==> config.mk <==
export PLATFORM = ihp-sg13g2
export DESIGN_NAME = hex_display_scheduler_flat
export DESIGN_NICKNAME = d
export VERILOG_FILES = /design/src/rtl/hex_display_scheduler_pkg.sv /design/src/rtl/hex_display_scheduler_if.sv /design/src/rtl/hex_display_scheduler_seg7_nibble.sv /design/src/rtl/hex_display_scheduler.sv /design/src/flat_wrapper.sv
export SDC_FILE = /design/constraint.sdc
export NUM_CORES = 1
export LEC_CHECK = 0
export BUFFER_PORTS_ARGS = -buffer_cell sg13g2_buf_4
export CAP_MARGIN = 20
export CORE_MARGIN = 22
export CORE_UTILIZATION = 30
export CTS_CLUSTER_SIZE = 5
export DETAILED_ROUTE_END_ITERATION = 8
export PLACE_DENSITY = 0.47
export SLEW_MARGIN = 25
export SYNTH_ARGS = -nofsm -noshare
export SYNTH_HDL_FRONTEND = slang
export SYNTH_SLANG_ARGS = --single-unit
==> constraint.sdc <==
create_clock -name clk -period 1.42 [get_ports clk]
set_clock_uncertainty 0.15 [all_clocks]
set_input_delay 0.071 -clock clk [delete_from_list [all_inputs] [get_ports clk]]
set_output_delay 0.071 -clock clk [all_outputs]
set_load 0.02 [all_outputs]
==> src/rtl/hex_display_scheduler_pkg.sv <==
// hex_disp_pkg: segment constants, button code and state enums for the HEX display scheduler.
// Latency: n/a (types, constants and pure functions only).
// Backpressure: n/a.
package hex_disp_pkg;

  // Active-low segment patterns, bit order g..a
  localparam logic [6:0] SEG_DASH  = 7'b0111111;
  localparam logic [6:0] SEG_BLANK = 7'b1111111;
  localparam logic [6:0] SEG_L     = 7'b1000111;
  localparam logic [6:0] SEG_R     = 7'b0101111;
  localparam logic [6:0] SEG_N     = 7'b0101011;

  // Hex digits 0-F, entry n holds the pattern for nibble value n
  localparam logic [15:0][6:0] SEG_HEX = {
    7'b0001110,  // F
    7'b0000110,  // E
    7'b0100001,  // d
    7'b1000110,  // C
    7'b0000011,  // b
    7'b0001000,  // A
    7'b0010000,  // 9
    7'b0000000,  // 8
    7'b1111000,  // 7
    7'b0000010,  // 6
    7'b0010010,  // 5
    7'b0011001,  // 4
    7'b0110000,  // 3
    7'b0100100,  // 2
    7'b1111001,  // 1
    7'b1000000   // 0
  };

  typedef enum logic [1:0] {
    BTN_NONE   = 2'd0,
    BTN_LEFT   = 2'd1,
    BTN_RIGHT  = 2'd2,
    BTN_MIDDLE = 2'd3
  } btn_code_e;

  typedef enum logic [1:0] {
    IDLE = 2'd0,
    POS  = 2'd1,
    BTN  = 2'd2
  } state_e;

  // Glyph shown on hex3 for a latched button code
  function automatic logic [6:0] btn_glyph(input btn_code_e code);
    case (code)
      BTN_LEFT:   return SEG_L;
      BTN_RIGHT:  return SEG_R;
      BTN_MIDDLE: return SEG_N;
      default:    return SEG_BLANK;
    endcase
  endfunction

endpackage

==> src/rtl/hex_display_scheduler_if.sv <==
// hex_display_scheduler_if: strobe inputs and HEX outputs of the display scheduler.
// Latency: n/a (wires only).
// Backpressure: none; busy is status only, strobes are never refused.
interface hex_display_scheduler_if;

  logic       clear;
  logic       pos_valid;
  logic [7:0] pos_x;
  logic [7:0] pos_y;
  logic       btn_valid;
  logic [1:0] btn_code;
  logic       busy;
  logic [6:0] hex_0;
  logic [6:0] hex_1;
  logic [6:0] hex_2;
  logic [6:0] hex_3;

  // Cursor/mouse side
  modport master (
    output clear, pos_valid, pos_x, pos_y, btn_valid, btn_code,
    input  busy, hex_0, hex_1, hex_2, hex_3
  );

  // Scheduler side
  modport slave (
    input  clear, pos_valid, pos_x, pos_y, btn_valid, btn_code,
    output busy, hex_0, hex_1, hex_2, hex_3
  );

endinterface

==> src/rtl/hex_display_scheduler_seg7_nibble.sv <==
// seg7_nibble: converts one 4-bit value to an active-low 7-segment pattern (g..a).
// Latency: combinational.
// Backpressure: none.
module seg7_nibble
  import hex_disp_pkg::*;
(
  input  logic [3:0] nib,
  output logic [6:0] seg
);

  // Table lookup of the hex digit pattern
  always_comb begin
    seg = SEG_HEX[nib];
  end

endmodule

==> src/rtl/hex_display_scheduler.sv <==
// hex_display_scheduler: shares HEX3..HEX0 between cursor position and a timed button glyph; HEX_BLINK_EN blinks the glyph.
// Latency: state/data load on the strobe edge, hex_* one edge later, busy combinational from state.
// Backpressure: none; every strobe is accepted, busy only reports the button hold.
module hex_display_scheduler
  import hex_disp_pkg::*;
#(
  parameter int HOLD_CYCLES  = 25_000_000,
  parameter int BLINK_CYCLES = 6_250_000
) (
  input  logic                    clk,
  input  logic                    reset,
  hex_display_scheduler_if.slave  bus
);

  localparam int              TW         = $clog2(HOLD_CYCLES);
  localparam logic [TW-1:0]   TIMER_LOAD = TW'(HOLD_CYCLES - 1);

  if (HOLD_CYCLES < 2 || BLINK_CYCLES < 1) begin : g_param_chk
    $error("hex_display_scheduler: HOLD_CYCLES must be >= 2 and BLINK_CYCLES >= 1");
  end

  state_e          state;
  logic [7:0]      cur_x;
  logic [7:0]      cur_y;
  logic            have_pos;
  logic [TW-1:0]   timer;
  btn_code_e       code_q;
  logic [6:0]      hex_0_q, hex_1_q, hex_2_q, hex_3_q;
  logic [6:0]      seg_x1, seg_x0, seg_y1, seg_y0;
  logic [6:0]      glyph_seg;
  logic            btn_hit;

  assign btn_hit = bus.btn_valid && (bus.btn_code != 2'd0);

  seg7_nibble u_seg_x1 (.nib(cur_x[7:4]), .seg(seg_x1));
  seg7_nibble u_seg_x0 (.nib(cur_x[3:0]), .seg(seg_x0));
  seg7_nibble u_seg_y1 (.nib(cur_y[7:4]), .seg(seg_y1));
  seg7_nibble u_seg_y0 (.nib(cur_y[3:0]), .seg(seg_y0));

`ifdef HEX_BLINK_EN
  localparam int            BW       = (BLINK_CYCLES > 1) ? $clog2(BLINK_CYCLES) : 1;
  localparam logic [BW-1:0] BLINK_LAST = BW'(BLINK_CYCLES - 1);

  logic [BW-1:0] blink_cnt;
  logic          blink_off;

  // Blink phase: restarts on every button event, runs only while holding a glyph
  always_ff @(posedge clk) begin
    if (reset || bus.clear || btn_hit || state != BTN) begin
      blink_cnt <= '0;
      blink_off <= 1'b0;
    end else if (blink_cnt == BLINK_LAST) begin
      blink_cnt <= '0;
      blink_off <= ~blink_off;
    end else begin
      blink_cnt <= blink_cnt + BW'(1);
    end
  end

  // Glyph alternates with blank, glyph first
  always_comb begin
    glyph_seg = blink_off ? SEG_BLANK : btn_glyph(code_q);
  end
`else
  // Steady glyph
  always_comb begin
    glyph_seg = btn_glyph(code_q);
  end
`endif

  // Scheduler FSM with position/button capture and registered HEX outputs
  always_ff @(posedge clk) begin
    if (reset || bus.clear) begin
      state    <= IDLE;
      cur_x    <= '0;
      cur_y    <= '0;
      have_pos <= 1'b0;
      timer    <= '0;
      code_q   <= BTN_NONE;
      hex_0_q  <= SEG_DASH;
      hex_1_q  <= SEG_DASH;
      hex_2_q  <= SEG_DASH;
      hex_3_q  <= SEG_DASH;
    end else begin
      // Position is captured in every state; during BTN it waits for the hold to end
      if (bus.pos_valid) begin
        cur_x    <= bus.pos_x;
        cur_y    <= bus.pos_y;
        have_pos <= 1'b1;
      end

      case (state)
        IDLE: begin
          if (btn_hit) begin
            state  <= BTN;
            code_q <= btn_code_e'(bus.btn_code);
            timer  <= TIMER_LOAD;
          end else if (bus.pos_valid) begin
            state <= POS;
          end
        end
        POS: begin
          if (btn_hit) begin
            state  <= BTN;
            code_q <= btn_code_e'(bus.btn_code);
            timer  <= TIMER_LOAD;
          end
        end
        BTN: begin
          if (btn_hit) begin
            code_q <= btn_code_e'(bus.btn_code);
            timer  <= TIMER_LOAD;
          end else if (timer == '0) begin
            state <= (have_pos || bus.pos_valid) ? POS : IDLE;
          end else begin
            timer <= timer - TW'(1);
          end
        end
        default: state <= IDLE;
      endcase

      // Display follows the state/data held before this edge
      case (state)
        POS: begin
          hex_3_q <= seg_x1;
          hex_2_q <= seg_x0;
          hex_1_q <= seg_y1;
          hex_0_q <= seg_y0;
        end
        BTN: begin
          hex_3_q <= glyph_seg;
          hex_2_q <= SEG_DASH;
          hex_1_q <= SEG_DASH;
          hex_0_q <= SEG_DASH;
        end
        default: begin
          hex_3_q <= SEG_DASH;
          hex_2_q <= SEG_DASH;
          hex_1_q <= SEG_DASH;
          hex_0_q <= SEG_DASH;
        end
      endcase
    end
  end

  assign bus.busy  = (state == BTN);
  assign bus.hex_0 = hex_0_q;
  assign bus.hex_1 = hex_1_q;
  assign bus.hex_2 = hex_2_q;
  assign bus.hex_3 = hex_3_q;

endmodule

==> src/flat_wrapper.sv <==
// flat-port wrapper written by rule: the top's interface ports become plain ports
module hex_display_scheduler_flat import hex_disp_pkg::*;
#(
  parameter int HOLD_CYCLES  = 25_000_000,
  parameter int BLINK_CYCLES = 6_250_000
)
  (clk, reset, bus_clear, bus_pos_valid, bus_pos_x, bus_pos_y, bus_btn_valid, bus_btn_code, bus_busy, bus_hex_0, bus_hex_1, bus_hex_2, bus_hex_3);
  hex_display_scheduler_if bus_i ();
  input  logic clk;
  input  logic reset;
  input wire logic [$bits(bus_i.clear)-1:0] bus_clear;
  input wire logic [$bits(bus_i.pos_valid)-1:0] bus_pos_valid;
  input wire logic [$bits(bus_i.pos_x)-1:0] bus_pos_x;
  input wire logic [$bits(bus_i.pos_y)-1:0] bus_pos_y;
  input wire logic [$bits(bus_i.btn_valid)-1:0] bus_btn_valid;
  input wire logic [$bits(bus_i.btn_code)-1:0] bus_btn_code;
  output wire logic [$bits(bus_i.busy)-1:0] bus_busy;
  output wire logic [$bits(bus_i.hex_0)-1:0] bus_hex_0;
  output wire logic [$bits(bus_i.hex_1)-1:0] bus_hex_1;
  output wire logic [$bits(bus_i.hex_2)-1:0] bus_hex_2;
  output wire logic [$bits(bus_i.hex_3)-1:0] bus_hex_3;
  assign bus_i.clear = bus_clear;
  assign bus_i.pos_valid = bus_pos_valid;
  assign bus_i.pos_x = bus_pos_x;
  assign bus_i.pos_y = bus_pos_y;
  assign bus_i.btn_valid = bus_btn_valid;
  assign bus_i.btn_code = bus_btn_code;
  assign bus_busy = bus_i.busy;
  assign bus_hex_0 = bus_i.hex_0;
  assign bus_hex_1 = bus_i.hex_1;
  assign bus_hex_2 = bus_i.hex_2;
  assign bus_hex_3 = bus_i.hex_3;
  hex_display_scheduler #(.HOLD_CYCLES(HOLD_CYCLES), .BLINK_CYCLES(BLINK_CYCLES)) u_core (.clk(clk), .reset(reset), .bus(bus_i));
endmodule
# Word level (Yosys, flattened, before mapping)
# Memory sizes are Yosys's and may differ from the RTL's. A register that Yosys moved wholly into a read port is not among the register bits.
# Cells that the tools add are included.
# W data, S select, Z words.
[op_classes]
addsub = 1
magnitude_cmp = 1
n_eq_ne = 11
n_mux = 16
bitwise_logic = 1
reduce_logical = 13
[ops]
columns = ["op", "n"]
rows = [
  ["$mux W25", 3],
  ["$pmux W25 S2", 1],
  ["$logic_not A25 Y1", 1],
  ["$sub A25 B1 Y25 const B", 1],
  ["$pmux W7 S3", 1],
  ["$pmux W7 S2", 1],
  ["$mux W2", 5],
  ["$mux W4", 2],
  ["$mux W7", 1],
  ["$eq A2 B2 Y1 const B", 3],
  ["$ne A2 B1 Y1 const B", 3],
  ["$ne A3 B2 Y1 const B", 2],
  ["$pmux W2 S3", 1],
  ["$lt A4 B5 Y1 const B", 1],
  ["$eq A2 B1 Y1 const B", 2],
  ["$reduce_and A4 Y1", 1],
  ["$reduce_bool A2 Y1", 2],
  ["$reduce_or A2 Y1", 2],
  ["$reduce_and A3 Y1", 1],
  ["$reduce_or A3 Y1", 1],
  ["$logic_not A2 Y1", 1],
  ["$logic_or A1 B1 Y1", 2],
  ["$ne A2 B2 Y1 const B", 1],
  ["$reduce_and A2 Y1", 1],
  ["other kinds (3)", 3],
]
[word_totals]
reg_bits = 53
mem_bits_ro = 448
in_bits = 23
output_inout_bits = 29
wordCells = 54
n_memories = 4
[mem_list]
columns = ["memory", "depth", "width", "rd", "rd_ports_with_merged_regs", "write_ports", "line", "rtl"]
rows = [
  ["(name not given)", 16, 7, 1, 1, 0, "hex_display_scheduler_seg7_nibble.sv:13", "seg = SEG_HEX[nib];"],
  ["(name not given)", 16, 7, 1, 1, 0, "hex_display_scheduler_seg7_nibble.sv:13", ""],
  ["(name not given)", 16, 7, 1, 1, 0, "hex_display_scheduler_seg7_nibble.sv:13", ""],
  ["(name not given)", 16, 7, 1, 1, 0, "hex_display_scheduler_seg7_nibble.sv:13", ""],
]

# Longest topological paths before layout
[depth]
word_depth = 5
ltp_mapped = 8
depth_no_buf = 6

# By module
# From an unflattened synthesis, not the netlist that was laid out.
[hier_totals]
hier_cells = 499
area_unflattened_um2 = 7924.8
[modules_own_cells]
columns = ["module", "n_inst", "cells_each", "area_each_um2", "seq_area_each_um2"]
rows = [
  ["hex_display_scheduler", 1, 350, 6239.6, 3625.2],
  ["seg7_nibble (u_core.u_seg_y0 ...)", 2, 39, 442.6, 0.0],
  ["seg7_nibble (u_core.u_seg_x0)", 1, 37, 442.6, 0.0],
  ["seg7_nibble (u_core.u_seg_x1)", 1, 34, 357.4, 0.0],
]

# Worst setup path after synthesis
# OpenSTA, ideal clock, no wires.
[synth_path]
kind = "reg2reg"
startpoint = "register u_core.timer[0]"
endpoint = "register u_core.state[0]"
setup_ps = 139
t_arrival_ps = 1256
required_time_ps = 1131
path_slack_ps = -125
stages_incl_launch_ff = 9
n_path_buf = 3
period_less_slack_ps = 1545
cell_sequence = "dfrbpq_1 -> buf_16 -> nor4_2 -> and4_1 -> buf_8 -> buf_16 -> nand3_1 -> or4_1 -> a221oi_1"
[synth_via]
elab_chain_len = 3
[synth_rtl]
columns = ["item", "line", "rtl"]
rows = [
  ["start, declared", "hex_display_scheduler.sv:26", "logic [TW-1:0] timer;"],
  ["start signal, assigned", "hex_display_scheduler.sv:116", "timer <= timer - TW'(1);"],
  ["$logic_not A25 Y1", "hex_display_scheduler.sv:113", "end else if (timer == '0) begin"],
  ["$ne A2 B1 Y1 (no line)", "-", ""],
  ["$reduce_and A4 Y1 (no line)", "-", ""],
  ["end signal, assigned", "hex_display_scheduler.sv:114", "state <= (have_pos || bus.pos_valid) ? POS : IDLE;"],
  ["end, declared", "hex_display_scheduler.sv:22", "state_e state;"],
]
# Every way passes these cells.
# A chain may end at the register's enable or synchronous reset.

# Final worst setup path
[layout_path]
startpoint = "register u_core.timer[0]"
endpoint = "register u_core.timer[18]"
[layout_via]
elab_chain_len = 4
elab_cells_between_ends = 7
classes_between = "add/sub: 1; eq/ne: 1; mux: 3; reduce/logical: 2"
[layout_rtl]
columns = ["item", "line", "rtl"]
rows = [
  ["$sub A25 B1 Y25", "hex_display_scheduler.sv:116", ""],
  ["$mux W25", "hex_display_scheduler.sv:113", ""],
  ["$mux W25", "hex_display_scheduler.sv:110", "if (btn_hit) begin"],
  ["$pmux W25 S2", "hex_display_scheduler.sv:92", "case (state)"],
]
# Several ways; a longest one is shown, not always the timed one. The select of a mux whose other input is x is not followed.

==> results.yml <==
outcome:
  status: "finished with violations"
  violations: "fanout limit, setup timing"
detailed_routing:
  dr.first_iter.drc_count: 227
  first_pass_iters: 4
  vias: 4142
  viasPerCell: 5.32
  routedWlPerCell_um: 20.9
  detail_route.wirelength_um: 16300
  ant_nets: 0
  drc_errors: 0
floorplan:
  ioPinCount: 52
  die_y_um: 207
  design.die.area_um2: 42700
  initial_core_util_pct: 30.8
  core_area_um2: 25800
  tap-cell-count: 0
  die_x_um: 207
  rows: 42
setup_path:
  slowest_stage: "and4_2"
  cp.required_ns: 1.41
  critPathMaxFanout: 5
  crit_chain: "nor4_2, and4_2, buf_1, nand3b_1, buf_4, a21o_1, a221oi_1"
  startpoint_type: "register"
  end_kind: "register"
  cpPeakStageDelay_ns: 0.25
  worst-setup-path-type: "register to register"
  worstPathArrival_ns: 1.45
logic_synthesis:
  syn_area_um2: 7930
  yosysTopAreaCellShare_pct: 50.1
  synthCells: 505
  synth_ff_type: "dfrbpq_1"
  ys_warn_count: 1
  yosysSeqAreaShare_pct: 50.1
  syn_area_per_cell_um2: 15.7
  ys_types: 34
  yosysTopAreaCell: "dfrbpq_1"
  ys_ff_latch: 81
  netlist_top_cells_area: "dfrbpq_1 50%, a21oi_1 6.8%, o21ai_1 6.8%"
sta:
  fmax_mhz: 687
  fin_crit_ns: 1.45
  report.final.hold_viol_count: 0
  maxSlewViolCount: 0
  fin_setup_tns_ns: -0.0631
  drv_fanout: 1
  setup_ws_ns: -0.0346
  slew_headroom_pct: 87.6
  rsz0062_at_grt: "yes"
  finalCritPeriodShare_pct: 102
  tightestPinTransition_ns: 0.312
  finalSetupViolations: 7
cells_and_area:
  multi_input_area_um2: 3500
  drive_gt1_share_pct: 14.7
  fill_cells: 1612
  fin_nets: 788
  area_growth_pct: 41.6
  diodes: 0
  area.sequential_um2: 3980
  final_cells: 778
pwr:
  vdd_ir_drop_max_mv: 10.5
  fin_total_pwr_w: 0.00626
  powerDensity_nw_per_um2: 558
  p_leak_nw: 969
global_routing:
  metal4_usage_pct: 0.0104
  grt_pass1_vias: 4169
  overflow: 0
  grtUsagemetal3_pct: 8.26
  track_usage_pct: 5.25
  grt_use_metal2_pct: 13.3
  grt_pass1_wl_um: 25700
  grt_max_degree: 17
  gr-max-usage-layer: "Metal2"
  antenna_found_initial: 0
cts:
  cts-root-buf: "buf_8"
  clkSlewWorstSetupHoldPaths_ns: 0.03
  cts.sinks: 81
  cts_tree: "done"
  clk_latency_ns: 0.30
  cts_made_buffers: 17
  clk_path_buf_depth: 2
  cts_max_level: 4
min_path:
  holdCritPathClass: "input port to register"
place:
  post-place-cells: 694
  port-buffer-count: 51
  place.gp.congestion: 0.488
  dp_hpwl_um: 12300
run:
  cap_violations: 0
## layout by cell type (no fill, tap or decap), drive strengths merged, types with 9 or more instances in the layout
cell / netlist / layout
nor3: 10 / 10
o21ai: 59 / 59
tiehi: 1 / 81
dlygate4sd3: 0 / 30
nand3: 14 / 14
a21oi: 60 / 60
nor2: 53 / 53
buf: 42 / 190
nand2b: 26 / 26
nand2: 46 / 46
mux2: 9 / 9
inv: 21 / 36
dfrbpq: 81 / 81
and2: 11 / 11
a221oi: 11 / 11
## per-layer routing
metal | part of all wire (%) | vias to the layer above | wire length (um)
Metal1 | - | 2256 | -
Metal2 | 54 | 1800 | 8770
Metal3 | 44 | 86 | 7100
Metal4 | 2.4 | 0 | 386
Metal5 | 0 | - | 0
## worst max-delay path: cells and delay by family, from the launching register on
family                 cells  cell delay, ns
AOI/OAI and AO/OA          2            0.26
DFF                        1            0.19
and+or+nand+nor            3            0.51
buffers and inverters      2            0.19
## flip-flops by register name, summed over array words and instances (netlist names)
name and cells:
u_core.bus.hex_2 7, u_core.cur_y 8, u_core.bus.hex_3 7, u_core.cur_x 8, u_core.bus.hex_0 7, u_core.have_pos 1, u_core.timer 25, u_core.code_q 2
u_core.bus.hex_1 7, u_core.seg_x1 7, u_core.state 2
## through the flow
| stage | hold slack, ns | utilization (%) | setup WS (ns) | cell area [um^2] |
|---|---|---|---|---|
| floorplan | 0.0268 | - | -0.0854 | 8520 |
| global placement | 0.101 | 37.4 | -0.0329 | 9620 |
| detailed placement | 0.100 | 37.4 | -0.0960 | 9620 |
| CTS | 0.00637 | 43.1 | -0.0221 | 11100 |
| global route | 0.0320 | 43.6 | -0.168 | 11200 |
| finish | 0.00854 | 43.6 | -0.0346 | 11200 |
## cells in the mapped netlist (all sizes together) (9+ instances only)
cell type / number
a21oi: 60
a221oi: 11
and2: 11
buf: 42
dfrbpq: 81
inv: 21
mux2: 9
nand2: 46
nand2b: 26
nand3: 14
nor2: 53
nor3: 10
o21ai: 59
## where the power goes
group          internal [W]  total [W]  switching [W]
Combinational      0.000319   0.000648       0.000329
Clock               0.00172    0.00250       0.000785
Sequential          0.00308    0.00311      0.0000267
## what timing repair did
action                     CTS  global route
pin swaps                   18            36
hold buffers                29             2
hold endpoints to repair    18             1
gates resized for setup     12            16
setup endpoints to repair   24            27
setup buffers               16            12
## path summary, 6_finish.rpt
check,start,endpoint,slack [ns],depth (start not counted)
worst max-delay path,u_core.timer[0]$_SDFFE_PP0P_,u_core.timer[18]$_SDFFE_PP0P_,-0.03,7
worst min-delay path,bus_clear,u_core.bus.hex_3[2]$_SDFF_PP1_,0.009,4
worst max register to register,u_core.timer[0]$_SDFFE_PP0P_,u_core.timer[18]$_SDFFE_PP0P_,-0.03,7
worst min register to register,u_core.seg_x1[1]$_DFF_P_,u_core.bus.hex_3[1]$_SDFF_PP1_,0.12,1
## final cells by class
| cell class | count | share of cell area [%] |
|---|---|---|
| Clock inverter | 15 | 0.728 |
| Clock buffer | 17 | 6.68 |
| Multi-Input combinational cell | 360 | 31.2 |
| Timing Repair Buffer | 203 | 19.8 |
| Sequential cell | 81 | 35.4 |
| Inverter | 21 | 1.02 |
| Tie cell | 81 | 5.24 |
## kinds of logic after synthesis
group	share of synthesized area (%)
XOR/XNOR	0.733
flip-flops	50.1
buffers and inverters	6.71
other	0.0916
AND/OR/NAND/NOR	23.4
multiplexers	2.08
AO/OA/AOI/OAI	17.0
Power figures use the tool's default switching activity.
